$ cat src/rtl/count_checker_pkg.sv
// rtl/count_checker_pkg.sv - shared types and constants for the counter-bank checker
package count_checker_pkg;

    typedef enum logic [1:0] {
        UNSYNC = 2'd0,
        TRACK  = 2'd1,
        FAULT  = 2'd2
    } chk_state_e;

    localparam int NUM_CH_DEF = 5;
    localparam int WIDTH_DEF  = 8;

    function automatic int ch_idx_w(input int n);
        int w;
        w = $clog2(n);
        return (w < 1) ? 1 : w;
    endfunction

endpackage

$ cat src/rtl/count_checker_chan.sv
// rtl/count_checker_chan.sv - per-channel reference model: FSM, expected value, mismatch
module count_checker_chan
    import count_checker_pkg::*;
#(
    parameter int WIDTH = WIDTH_DEF
) (
    input  logic             i_clock,
    input  logic             i_reset_n,
    input  logic             i_clear,
    input  logic             i_sample_valid,
    input  logic             i_chan_reset,
    input  logic [WIDTH-1:0] i_count_in,
    output logic             o_mismatch,
    output logic [WIDTH-1:0] o_golden,
    output chk_state_e       o_state
);

    chk_state_e       r_state;
    logic [WIDTH-1:0] r_exp;

    // An unsynchronised channel only checks the reset level; a free-running value is accepted as-is.
    always_comb begin
        o_mismatch = 1'b0;
        o_golden   = i_chan_reset ? '0 : r_exp;
        if (r_state == UNSYNC) begin
            o_golden   = i_chan_reset ? '0 : i_count_in;
            o_mismatch = i_sample_valid && i_chan_reset && (i_count_in != '0);
        end else begin
            o_mismatch = i_sample_valid && (i_count_in != o_golden);
        end
    end

    always_ff @(posedge i_clock or negedge i_reset_n) begin
        if (!i_reset_n) begin
            r_state <= UNSYNC;
            r_exp   <= '0;
        end else if (i_clear) begin
            r_state <= UNSYNC;
            r_exp   <= '0;
        end else if (i_sample_valid) begin
            r_exp   <= i_count_in + WIDTH'(1);
            r_state <= (o_mismatch || r_state == FAULT) ? FAULT : TRACK;
        end
    end

    assign o_state = r_state;

endmodule

$ cat config.mk
export PLATFORM = asap7
export DESIGN_NAME = count_checker_chan
export DESIGN_NICKNAME = d
export VERILOG_FILES = /design/src/rtl/count_checker_pkg.sv /design/src/rtl/count_checker_chan.sv
export SDC_FILE = /design/constraint.sdc
export NUM_CORES = 1
export LEC_CHECK = 0
export BUFFER_PORTS_ARGS = -buffer_cell BUFx2_ASAP7_75t_R
export CAP_MARGIN = 20
export CORE_MARGIN = 1
export CORE_UTILIZATION = 50
export CORNER = TC
export CTS_CLUSTER_SIZE = 24
export DETAILED_ROUTE_END_ITERATION = 16
export PLACE_DENSITY = 0.87
export REMOVE_ABC_BUFFERS = 1
export SETUP_SLACK_MARGIN = 30.0
export SYNTH_ARGS = -nofsm -noshare
export SYNTH_HDL_FRONTEND = slang
export SYNTH_SLANG_ARGS = --single-unit
$ cat constraint.sdc
# times in ps, capacitances in fF
create_clock -name i_clock -period 560 [get_ports i_clock]
set_clock_uncertainty 20 [all_clocks]
set_input_delay 56 -clock i_clock [delete_from_list [all_inputs] [get_ports i_clock]]
set_output_delay 56 -clock i_clock [all_outputs]
set_load 1 [all_outputs]
; ---- Word level (Yosys, flattened, before mapping)
; Index checks and enable logic that the tools add are counted.
[totals]
out_inout_bits = 11
register_bits = 10
wordCells = 21
input_bits = 13
[op_classes]
n_eq_ne = 2
n_addsub = 1
reduce_logical = 7
mux = 9
[op_table]
columns = cell, n
row1 = $mux 8, 5
row2 = $add 8x1->8 const B, 1
row3 = $ne 8x8->1, 1
row4 = $reduce_bool 8->1, 1
row5 = $mux 2, 3
row6 = $logic_and 1x1->1, 3
row7 = $eq 2x2->1 const B, 1
row8 = $logic_not 2->1, 1
row9 = $reduce_bool 2->1, 1
row10 = $logic_or 1x1->1, 1
row11 = $mux 1, 1

; ---- Longest topological paths before layout
; Gate-level depths: netlist (run 1).
[depth]
depth_word = 8
depth_mapped = 8
depth_no_buf = 6

; ---- Least setup slack after synthesis (run 1)
; No wires, ideal clock.
[synth_timing]
kind = input to output
start = input port i_count_in[5]
end = output port o_mismatch
path_stages = 7
t_arrival_ps = 218.7
slack_ps = 265.3
required_time_ps = 484.0
n_path_buf = 1
cell_sequence = BUFx3 OR4x1 OR5x1 AO21x1 NAND2x1 AO21x2 INVx1
[synth_via]
elab_chain_cells = 3
word_cells_on_any_way = 5
classes_between = eq/ne: 1 / mux: 1 / reduce/logical: 3
[synth_rtl]
columns = element, line_no
row1 = start: declaration, count_checker_chan.sv:12  ; input logic [WIDTH-1:0] i_count_in,
row2 = $ne 8x8->1 or $reduce_bool 8->1 (tied branches), "count_checker_chan.sv:29, count_checker_chan.sv:27"
row3 = $logic_and 1x1->1 (on tied branches), "count_checker_chan.sv:29, count_checker_chan.sv:27"
row4 = $mux 1 (*), count_checker_chan.sv:25  ; if (r_state == UNSYNC) begin
row5 = end: declaration, count_checker_chan.sv:13  ; output logic o_mismatch,
; Every way passes the cells marked *; elsewhere a longest branch is shown, timed or not.

; ---- Worst setup path in the final report (run 1)
[layout_timing]
start = register r_state[1], in the netlist o_state[1]
end = output port o_mismatch
[layout_via]
elab_chain_cells = 2
[layout_rtl]
columns = element, line_no
row1 = start: declaration, count_checker_chan.sv:18  ; chk_state_e r_state;
row2 = start signal: assignment, count_checker_chan.sv:42  ; r_state <= (o_mismatch || r_state == FAULT) ? FAULT : TRACK;
row3 = $logic_not 2->1, count_checker_chan.sv:25
row4 = $mux 1, count_checker_chan.sv:25
; Every way passes these cells.

==> results of run 1 <==
logic make-up after synthesis:
| family | after synthesis | share of synthesized area [%] |
|---|---|---|
| XOR/XNOR | 9 | 10.5 |
| buffers and inverters | 24 | 10.7 |
| AND/OR/NAND/NOR | 36 | 23.9 |
| AO/OA/AOI/OAI | 35 | 27.2 |
| other | 1 | 0.317 |
| flip-flops | 10 | 27.5 |
report_power, final:
part / internal [W] / switching [W]
clock network: 0.0000114 / 0.00000763
registers: 0.0000165 / 0.00000226
logic: 0.0000126 / 0.0000118
total: 0.0000405 / 0.0000217
flip-flops by register name, summed over array words and instances, names as in the netlist:
| register | flops |
|---|---|
| r_exp | 8 |
| o_state | 2 |
cell type report:
type,instances,area share (%)
flip-flops and latches,10,22.7
well taps,38,6.64
multi-input cells,80,50.9
clock buffers,4,2.36
inverters,16,4.28
repair buffers,24,10.5
tie cells,10,2.62
layer usage:
layer  up-vias  share of wire [%]  GRT usage, %
M7           -                  0             0
M6           0                  0             0
M5           0                5.2          2.99
M4          17                 11          2.44
M3          65                 46          13.5
M2         586                 37          16.3
M1         441                  -             -
per-stage QoR:
stage | power, W | std cells
2_1_floorplan | 0.0000353 | 116
3_3_place_gp | 0.0000430 | 177
3_5_place_dp | 0.0000434 | 177
4_1_cts | 0.0000624 | 182
5_1_grt | 0.0000644 | 182
6_report | 0.0000623 | 182
worst paths after layout:
path | end | cells after the start
setup / recovery | o_mismatch | 6
hold / removal | o_state[1]$_DFFE_PN0P_ | 2
setup reg to reg | o_state[0]$_DFFE_PN0P_ | 5
hold reg to reg | o_state[1]$_DFFE_PN0P_ | 2
max in group asynchronous | r_exp[3]$_DFFE_PN0P_ | 2
min in group asynchronous | r_exp[5]$_DFFE_PN0P_ | 2
critical path: cells and delay by family (launching register included):
family / cells / cell delay [ps]
DFF: 1 / 78
and+or+nand+nor: 2 / 92
buffers and inverters: 2 / 28
AOI/OAI and AO/OA: 2 / 53
cell usage in the layout, fill, tap and decap left out, types with 3 or more instances in the layout:
cell type	Yosys	layout
OA21x2_ASAP7_75t_R	5	5
OA211x2_ASAP7_75t_R	16	16
AND3x1_ASAP7_75t_R	7	7
NAND2x1_ASAP7_75t_R	15	15
AOI21x1_ASAP7_75t_R	3	3
BUFx2_ASAP7_75t_R	4	27
DFFASRHQNx1_ASAP7_75t_R	10	10
INVx1_ASAP7_75t_R	15	15
AND2x2_ASAP7_75t_R	3	3
XOR2x2_ASAP7_75t_R	5	5
AO21x1_ASAP7_75t_R	8	8
XNOR2x2_ASAP7_75t_R	4	4
TIEHIx1_ASAP7_75t_R	1	10
timing repair:
item	CTS	global route
hold buffers	1	0
endpoints found under the setup margin	0	0
endpoints found under the hold margin	10	0
==> run summary, run 1 <==
status -> finished clean
final hold slack -> 5.02 ps
H-tree depth reported by CTS -> 1
Vias -> 1109
die outline area -> 52.6 um2
row count -> 19
RePlAce Congestion -> 0.477
fin nets -> 158
maximum buffer depth of the clock tree -> 2
DRC violations left -> 0
final total negative setup slack -> 0 ps
total power divided by cell area -> 3730 nW/um2
Hold WC Path Type -> input pin to flop
clock period minus worst slack -> 373 ps
GRT Total Usage -> 7.17%
maximum capacitance violations -> 0
Via-to-Cell Ratio -> 6.09
flip-flop and latch area -> 3.79 um2
fraction of the cycle the final worst path needs -> 66.7%
worst setup slack after layout -> 187 ps
synthesized instance count -> 115
DIE WIDTH -> 7.25 um
Syn-to-layout area delta -> 20.9%
number of cells upsized or downsized after cts -> 0
count of final max-slew check failures -> 0
FFs w/ async S/R, synth -> 100%
final standard cell area without fillers -> 16.7 um2
R2R Setup Slk -> 267 ps
clock root buffer -> BUFx2_ASAP7_75t_R
antenna viol nets, final -> 0
M4 wire length -> 32 um
DIE HEIGHT -> 7.25 um
Setup CP Type -> flop to output pin
critical path data arrival time -> 297 ps
ys flop type -> DFFASRHQNx1_ASAP7_75t_R
Highest Clock Rate -> 2680 MHz
final hold viol count -> 0
most common cell in the synthesized netlist -> OA211x2_ASAP7_75t_R
Clock Sink Count -> 10
core area -> 26.6 um2
maximum number of pins on one net before global-route repair -> 19
# Post-CTS Setup Buffers -> 0
RSZ-0062 raised after global routing -> false
first-pass detailed-route iteration total -> 3
kind of launch point of the worst setup path -> flop
IO Pins -> 24
Avg WL per Cell -> 1.58 um
sequential-to-total area share from yosys stat -> 27.5%
Clock transition at path regs -> 21 ps
clock tree from TritonCTS -> built
number of fillers in the final layout -> 148
VDD IR max -> 0.00134 V
startpoint of the most critical register-to-register path -> o_state[1]$_DFFE_PN0P_
register bit total from synthesis -> 10
quantity of I/O buffers inserted on ports -> 23
cell accounting for the most synthesized area -> DFFASRHQNx1_ASAP7_75t_R
static leakage -> 11.1 nW
final core area utilization -> 62.8%
startpoint of the tightest hold check path -> i_clear
global-route wire length before repair -> 473 um
M3 routed WL -> 133 um
biggest fanout along the worst timing path -> 18
worst setup path start -> o_state[1]$_DFFE_PN0P_
fraction of final layout cells sized beyond drive strength 1 -> 45.8%
fraction of post-synthesis cell area in the top cell type by area -> 27.5%
biggest area contributors in the synthesized netlist -> DFFASRHQNx1_ASAP7_75t_R, OA211x2_ASAP7_75t_R, NAND2x1_ASAP7_75t_R, XOR2x2_ASAP7_75t_R, AO21x1_ASAP7_75t_R
vias in the first global route -> 1060
crit path capture type -> output pin
detailed-routing wirelength on M2 -> 106 um
CTS buffer count -> 3
number of synthesis warnings -> 1
number of distinct library cells after synthesis -> 26
Crit path largest cell delay -> 78 ps
cell breakdown of the critical path -> NAND2x2, AND4x1, OA211x2, AO21x2, INVx1, BUFx2
diode count -> 0
dpl hpwl -> 222 um
Skew-Pair Late Insertion Delay -> 40 ps
initial detailed-routing violation count -> 28
overall routed net length -> 287 um
total congestion overflow -> 0
Starting Density -> 51.9%
total standard cell area after synthesis -> 13.8 um2
data required time at the worst endpoint -> 484 ps
most numerous cell types in the synthesized netlist -> OA211x2_ASAP7_75t_R, INVx1_ASAP7_75t_R, NAND2x1_ASAP7_75t_R, DFFASRHQNx1_ASAP7_75t_R, AO21x1_ASAP7_75t_R
slowest stage cell on the critical path -> DFFASRHQNx1_ASAP7_75t_R
multi-input combinational cell area -> 8.50 um2
final setup fails -> 0
slew of the pin with the lowest slew margin -> 90.0 ps
area of placed instances -> 16.2 um2
Setup WS pre-CTS -> 225 ps
Rel. slew slack -> 71.9%
average footprint of a synthesized cell -> 0.120 um2
Note: power is estimated with default switching activity, not from simulation.
==> inputs of run 2 (changes only) <==
--- a/config.mk
+++ b/config.mk
@@ -5,6 +5,7 @@
 export SDC_FILE = /design/constraint.sdc
 export NUM_CORES = 1
 export LEC_CHECK = 0
+export ABC_AREA = 1
 export BUFFER_PORTS_ARGS = -buffer_cell BUFx2_ASAP7_75t_R
 export CAP_MARGIN = 20
 export CORE_MARGIN = 1
@@ -12,7 +13,7 @@
 export CORNER = TC
 export CTS_CLUSTER_SIZE = 24
 export DETAILED_ROUTE_END_ITERATION = 16
-export PLACE_DENSITY = 0.87
+export PLACE_DENSITY = 0.89
 export REMOVE_ABC_BUFFERS = 1
 export SETUP_SLACK_MARGIN = 30.0
 export SYNTH_ARGS = -nofsm -noshare
==> constraint.sdc (replaced) <==
# times in ps, capacitances in fF
create_clock -name i_clock -period 315 [get_ports i_clock]
set_clock_uncertainty 20 [all_clocks]
set_input_delay 31.5 -clock i_clock [delete_from_list [all_inputs] [get_ports i_clock]]
set_output_delay 31.5 -clock i_clock [all_outputs]
set_load 1 [all_outputs]
==> run 2 against run 1 <==
Register-to-register slack worse by 200 ps. Die area up 7.8%. Critical path depth up 1. Worst hold slack gained 0.14 ps. Sequential share of layout area fell by 3.6 points. Sequential power is 61% higher. Total power rose by 83%. Critical path type unchanged. Critical endpoint unchanged. Largest cell class unchanged.
==> run summary, run 2 <==
Vias -> 1294
internal power contribution -> 0.0000707 W
maximum buffer depth of the clock tree -> 2
clock period minus worst slack -> 291 ps
die outline area -> 56.7 um2
multi-input combinational cell area -> 9.62 um2
slowest stage cell on the critical path -> DFFASRHQNx1_ASAP7_75t_R
clock tree from TritonCTS -> built
global-route wire length before repair -> 528 um
most common cell after layout, fill and taps aside -> BUFx2_ASAP7_75t_R
Skew-Pair Late Insertion Delay -> 40 ps
slew of the pin with the lowest slew margin -> 67.9 ps
clock root buffer -> BUFx2_ASAP7_75t_R
Hold WC Path Type -> input pin to flop
relative contribution of the clock network to total power -> 29.6%
Setup WS pre-CTS -> 41.1 ps
static leakage -> 14.2 nW
dpl hpwl -> 246 um
total design power -> 0.000114 W
switching power as a share of total power -> 37.9%
most common cell in the synthesized netlist -> INVx1_ASAP7_75t_R
Setup CP Type -> flop to output pin
Clock Sink Count -> 10
H-tree depth reported by CTS -> 1
final total negative setup slack -> 0 ps
kind of launch point of the worst setup path -> flop
fraction of post-synthesis cell area in the top cell type by area -> 24.8%
fraction of final layout cells sized beyond drive strength 1 -> 33.3%
data required time at the worst endpoint -> 264 ps
Clock transition at path regs -> 21 ps
synthesized instance count -> 133
fraction of the cycle the final worst path needs -> 92.5%
detailed-routing wirelength on M2 -> 105 um
antenna viol nets, final -> 0
average footprint of a synthesized cell -> 0.115 um2
most numerous cell types in the synthesized netlist -> INVx1_ASAP7_75t_R, NOR2x1_ASAP7_75t_R, AO21x1_ASAP7_75t_R, DFFASRHQNx1_ASAP7_75t_R, NAND2x1_ASAP7_75t_R
final setup fails -> 0
status -> finished clean
ys flop type -> DFFASRHQNx1_ASAP7_75t_R
number of synthesis warnings -> 1
VDD IR max -> 0.00262 V
worst setup slack after layout -> 23.6 ps
FFs w/ async S/R, synth -> 100%
total congestion overflow -> 0
Avg WL per Cell -> 1.42 um
GRT Total Usage -> 7.08%
flip-flop and latch area -> 3.79 um2
final hold slack -> 5.16 ps
Most common cell on crit path -> NOR2x1_ASAP7_75t_R
final core area utilization -> 67.5%
total power divided by cell area -> 5730 nW/um2
fin nets -> 197
Syn-to-layout area delta -> 30.0%
combinational power share -> 43.8%
Biggest register -> r_exp
number of distinct library cells after synthesis -> 24
maximum capacitance violations -> 0
portion of total power attributed to sequential cells -> 26.6%
first-pass detailed-route iteration total -> 3
biggest fanout along the worst timing path -> 2
diode count -> 0
cell accounting for the most synthesized area -> DFFASRHQNx1_ASAP7_75t_R
vias in the first global route -> 1266
quantity of I/O buffers inserted on ports -> 23
maximum number of pins on one net before global-route repair -> 12
IO Pins -> 24
crit path capture type -> output pin
Starting Density -> 51.9%
final hold viol count -> 0
number of fillers in the final layout -> 142
switching power -> 0.0000432 W
M3 routed WL -> 164 um
initial detailed-routing violation count -> 11
Via-to-Cell Ratio -> 5.80
R2R Setup Slk -> 64 ps
total standard cell area after synthesis -> 15.3 um2
sequential-to-total area share from yosys stat -> 24.8%
register bit total from synthesis -> 10
DIE WIDTH -> 7.53 um
CTS buffer count -> 3
biggest area contributors in the synthesized netlist -> DFFASRHQNx1_ASAP7_75t_R, NOR2x1_ASAP7_75t_R, INVx1_ASAP7_75t_R, XOR2x2_ASAP7_75t_R, OAI21x1_ASAP7_75t_R
Highest Clock Rate -> 3430 MHz
core area -> 29.5 um2
cell breakdown of the critical path -> NOR2x1, XOR2x2, NOR2x1, NAND3x1, OAI21x1, INVx1, BUFx3
M4 wire length -> 29 um
critical path data arrival time -> 240 ps
Rel. slew slack -> 78.8%
commonest non-fill, non-tap cells in the layout -> BUFx2_ASAP7_75t_R, INVx1_ASAP7_75t_R, NOR2x1_ASAP7_75t_R
RePlAce Congestion -> 0.476
overall routed net length -> 317 um
count of final max-slew check failures -> 0
DIE HEIGHT -> 7.53 um
Crit path largest cell delay -> 65 ps
RSZ-0062 raised after global routing -> true
DRC violations left -> 0
Largest register FFs -> 8
row count -> 20
## run 2: cell count changes after synthesis, sizes merged, moves of 4 or more
cell,previous run,this run
NOR2,2,22
OA21,5,0
INV,16,30
NAND3,0,4
BUF,8,3
OA211,16,0
NAND2,16,12
OAI21,0,9
XNOR2,4,0
## run 2: routing by layer
layer  track usage, %  vias to the layer above  share of wire [%]
M7                  0                        -                  0
M2               13.5                      672                 33
M6                  0                        0                  0
M5               3.45                        0                6.0
M4               1.73                       24                9.1
M1                  -                      508                  -
M3               15.7                       90                 52
## run 2: cell type report
type	count	share of cell area (%)
sequential	10	19.1
tie	10	2.20
timing repair buffer	40	15.6
inverter	30	6.89
multi-input combinational	89	48.4
clock buffer	4	1.98
tap	40	5.87
## run 2: worst paths after layout
path                                            from                     end  depth (start not counted)
worst min register to register  r_exp[2]$_DFFE_PN0P_    r_exp[2]$_DFFE_PN0P_                          2
min in group asynchronous                  i_reset_n    r_exp[1]$_DFFE_PN0P_                          4
worst min-delay path                   i_count_in[0]    r_exp[0]$_DFFE_PN0P_                          3
worst max-delay path            r_exp[5]$_DFFE_PN0P_              o_mismatch                          7
worst max register to register  r_exp[4]$_DFFE_PN0P_  o_state[1]$_DFFE_PN0P_                          9
max in group asynchronous                  i_reset_n  o_state[0]$_DFFE_PN0P_                          4
## run 2: power by group through the flow
stage	Sequential, W	Combinational, W	Clock [W]
floorplan	0.0000310	0.0000295	0
global placement	0.0000312	0.0000426	0
detailed placement	0.0000314	0.0000431	0
CTS	0.0000305	0.0000478	0.0000339
global route	0.0000305	0.0000522	0.0000355
finish	0.0000303	0.0000499	0.0000337
## run 2: cells by family (layout without fill, tap and decap cells)
family / after synthesis / after routing / synth area share (%)
flip-flops: 10 / 10 / 24.8
AND/OR/NAND/NOR: 53 / 53 / 34.9
XOR/XNOR: 8 / 8 / 8.48
buffers and inverters: 33 / 74 / 12.0
AO/OA/AOI/OAI: 28 / 28 / 19.5
other: 1 / 10 / 0.286
## run 2: critical path: cells and delay by family (launching register included)
kind | cells | cell delay (ps)
buffers and inverters | 2 | 28
flip-flops | 1 | 65
AND/OR/NAND/NOR | 3 | 52
XOR/XNOR | 1 | 38
AO/OA/AOI/OAI | 1 | 14
## run 2: stage by stage
step	cells	area, um2
6_report	223	19.9
4_1_cts	219	19.5
5_1_grt	223	19.9
2_1_floorplan	139	15.2
3_5_place_dp	203	18.1
3_3_place_gp	203	18.1
## run 2: timing repair
item                                   in CTS  in global routing
endpoints found under the hold margin      11                  0
setup buffers                               7                  4
setup endpoints to repair                   9                  9
pin swaps                                   7                  2
gates cloned                                0                  0
hold buffers                                5                  0
gates resized for setup                     2                  1
==> inputs of run 3 (changes only) <==
--- a/config.mk
+++ b/config.mk
@@ -5,11 +5,10 @@
 export SDC_FILE = /design/constraint.sdc
 export NUM_CORES = 1
 export LEC_CHECK = 0
-export ABC_AREA = 1
 export BUFFER_PORTS_ARGS = -buffer_cell BUFx2_ASAP7_75t_R
 export CAP_MARGIN = 20
 export CORE_MARGIN = 1
-export CORE_UTILIZATION = 50
+export CORE_UTILIZATION = 49
 export CORNER = TC
 export CTS_CLUSTER_SIZE = 24
 export DETAILED_ROUTE_END_ITERATION = 16
==> run 3 against run 2 <==
The run now ends with setup timing unresolved. Combinational power up 12%. Worst hold slack improved by 4.0 ps. Count of clock-buffer cells in the layout stayed put. First-iteration DRC count is 140% higher. Non-clock buffer count grew 1. Largest cell class unchanged. Setup slack lost 31 ps. Die area decreased by 5.8%. Critical endpoint unchanged. Via count down 2.7%. Wire length increased by 5.4%. Clock power increased by 3%. Total power grew 8.4%.
==> run summary, run 3 (synthesis gave the netlist of run 1 again) <==
R2R Setup Slk -> 44 ps
Setup CP Type -> flop to output pin
CTS buffer count -> 3
global-route wire length before repair -> 542 um
critical path data arrival time -> 270 ps
clock root buffer -> BUFx2_ASAP7_75t_R
count of final max-slew check failures -> 0
most common cell after layout, fill and taps aside -> BUFx2_ASAP7_75t_R
multi-input combinational cell area -> 8.50 um2
static leakage -> 13.5 nW
overall routed net length -> 334 um
Syn-to-layout area delta -> 33.4%
worst setup slack after layout -> -6.90 ps
RSZ-0062 raised after global routing -> true
fraction of the cycle the final worst path needs -> 102%
flip-flop and latch area -> 3.79 um2
antenna viol nets, final -> 0
maximum capacitance violations -> 0
Vias -> 1259
number of fillers in the final layout -> 136
DIE HEIGHT -> 7.31 um
Clock transition at path regs -> 22 ps
switching power as a share of total power -> 34.4%
startpoint of the tightest hold check path -> i_clear
total power divided by cell area -> 6710 nW/um2
maximum number of pins on one net before global-route repair -> 14
internal power contribution -> 0.0000810 W
relative contribution of the clock network to total power -> 28.2%
number of cell instances on the worst register-to-register path -> 7
Starting Density -> 51.4%
clock period minus worst slack -> 322 ps
end of the worst register-to-register path -> o_state[1]$_DFFE_PN0P_
data required time at the worst endpoint -> 264 ps
Hold WC Path Type -> input pin to flop
final hold slack -> 9.12 ps
worst setup path start -> r_exp[7]$_DFFE_PN0P_
fin nets -> 175
first-pass detailed-route iteration total -> 2
diode count -> 0
commonest non-fill, non-tap cells in the layout -> BUFx2_ASAP7_75t_R, OA211x2_ASAP7_75t_R, INVx1_ASAP7_75t_R, NAND2x1_ASAP7_75t_R, BUFx3_ASAP7_75t_R
IO Pins -> 24
total congestion overflow -> 0
final hold viol count -> 0
core area -> 26.9 um2
failing checks -> setup timing
GRT Total Usage -> 8.17%
crit path to -> o_mismatch
RePlAce Congestion -> 0.496
final setup fails -> 1
portion of total power attributed to sequential cells -> 26.5%
clock tree from TritonCTS -> built
Largest register FFs -> 8
switching power -> 0.0000425 W
biggest fanout along the worst timing path -> 4
final standard cell area without fillers -> 18.4 um2
Clock Sink Count -> 10
combinational power share -> 45.3%
final core area utilization -> 68.5%
Avg WL per Cell -> 1.68 um
crit path capture type -> output pin
DRC violations left -> 0
slew of the pin with the lowest slew margin -> 95.8 ps
Highest Clock Rate -> 3110 MHz
maximum buffer depth of the clock tree -> 2
startpoint of the most critical register-to-register path -> r_exp[7]$_DFFE_PN0P_
initial detailed-routing violation count -> 26
row count -> 19
H-tree depth reported by CTS -> 1
area of placed instances -> 16.4 um2
die outline area -> 53.4 um2
fraction of final layout cells sized beyond drive strength 1 -> 51.6%
quantity of I/O buffers inserted on ports -> 23
dpl hpwl -> 229 um
VDD IR max -> 0.00364 V
Biggest register -> r_exp
kind of launch point of the worst setup path -> flop
Skew-Pair Late Insertion Delay -> 40 ps
Rel. slew slack -> 70.1%
Via-to-Cell Ratio -> 6.33
DIE WIDTH -> 7.31 um
vias in the first global route -> 1178
status -> finished, violations left
==> run 3: cell count changes in the layout (fill, tap and decap cells not counted), sizes merged, moves of 2 or more <==
cell | previous run | this run
OA211 | 0 | 16
NAND2 | 12 | 16
AO32 | 5 | 2
INV | 30 | 16
OAI21 | 9 | 0
OA21 | 0 | 5
NOR3 | 3 | 0
AND4 | 0 | 2
XOR2 | 8 | 5
XNOR2 | 0 | 4
NAND3 | 4 | 0
NOR2 | 22 | 2
==> run 3: worst min path at each step <==
stage | end | cells after the start
2_1_floorplan | o_state[0]$_DFFE_PN0P_ | 0
3_3_place_gp | r_exp[6]$_DFFE_PN0P_ | 1
3_5_place_dp | r_exp[6]$_DFFE_PN0P_ | 1
4_1_cts | r_exp[3]$_DFFE_PN0P_ | 3
5_1_grt | r_exp[3]$_DFFE_PN0P_ | 4
6_report | r_exp[3]$_DFFE_PN0P_ | 4
==> run 3: cell type report <==
type / instances / area share, %
multi-input combinational: 80 / 46.2
sequential: 10 / 20.6
inverter: 16 / 3.88
clock buffer: 4 / 2.14
tap: 38 / 6.02
tie: 10 / 2.38
timing repair buffer: 41 / 18.8
==> run 3: power by group through the flow <==
stage               Clock [W]  Combinational [W]  Sequential, W
floorplan                   0          0.0000293      0.0000335
global placement            0          0.0000438      0.0000336
detailed placement          0          0.0000445      0.0000337
CTS                 0.0000340          0.0000525      0.0000327
global route        0.0000357          0.0000583      0.0000329
finish              0.0000348          0.0000560      0.0000327
==> run 3: per-stage QoR <==
step / power, W / setup slack, ps / setup TNS (ps) / instances
5_1_grt: 0.000127 / -13.9 / -13.9 / 199
4_1_cts: 0.000119 / -5.19 / -5.19 / 195
6_report: 0.000124 / -6.90 / -6.90 / 199
3_5_place_dp: 0.0000782 / 26.8 / 0 / 179
3_3_place_gp: 0.0000775 / 31.7 / 0 / 179
2_1_floorplan: 0.0000628 / 41.9 / 0 / 116
==> run 3: worst max-delay path, stage by stage, from the launching register on <==
cell                     delay (ps)
DFFASRHQNx1_ASAP7_75t_R          74
INVx1_ASAP7_75t_R                18
AND3x1_ASAP7_75t_R               18
OA211x2_ASAP7_75t_R              30
OA211x2_ASAP7_75t_R              33
AO21x2_ASAP7_75t_R               28
INVx1_ASAP7_75t_R                10
BUFx3_ASAP7_75t_R                17
==> run 3: per-layer routing <==
metal  track usage [%]  wire length (um)  vias to the layer above
M1                   -                 -                      475
M2                17.4               105                      657
M3                17.4               169                      113
M4                3.01                48                       14
M5                1.66                10                        0
M6                   0                 0                        0
M7                   0                 0                        -
==> run 3: timing repair <==
action,4_1_cts,5_1_grt
gates resized for setup,9,3
endpoints found under the setup margin,6,9
hold endpoints to repair,12,0
cloned,0,1
pin swaps,2,1
hold buffers,6,0
setup buffers,6,3
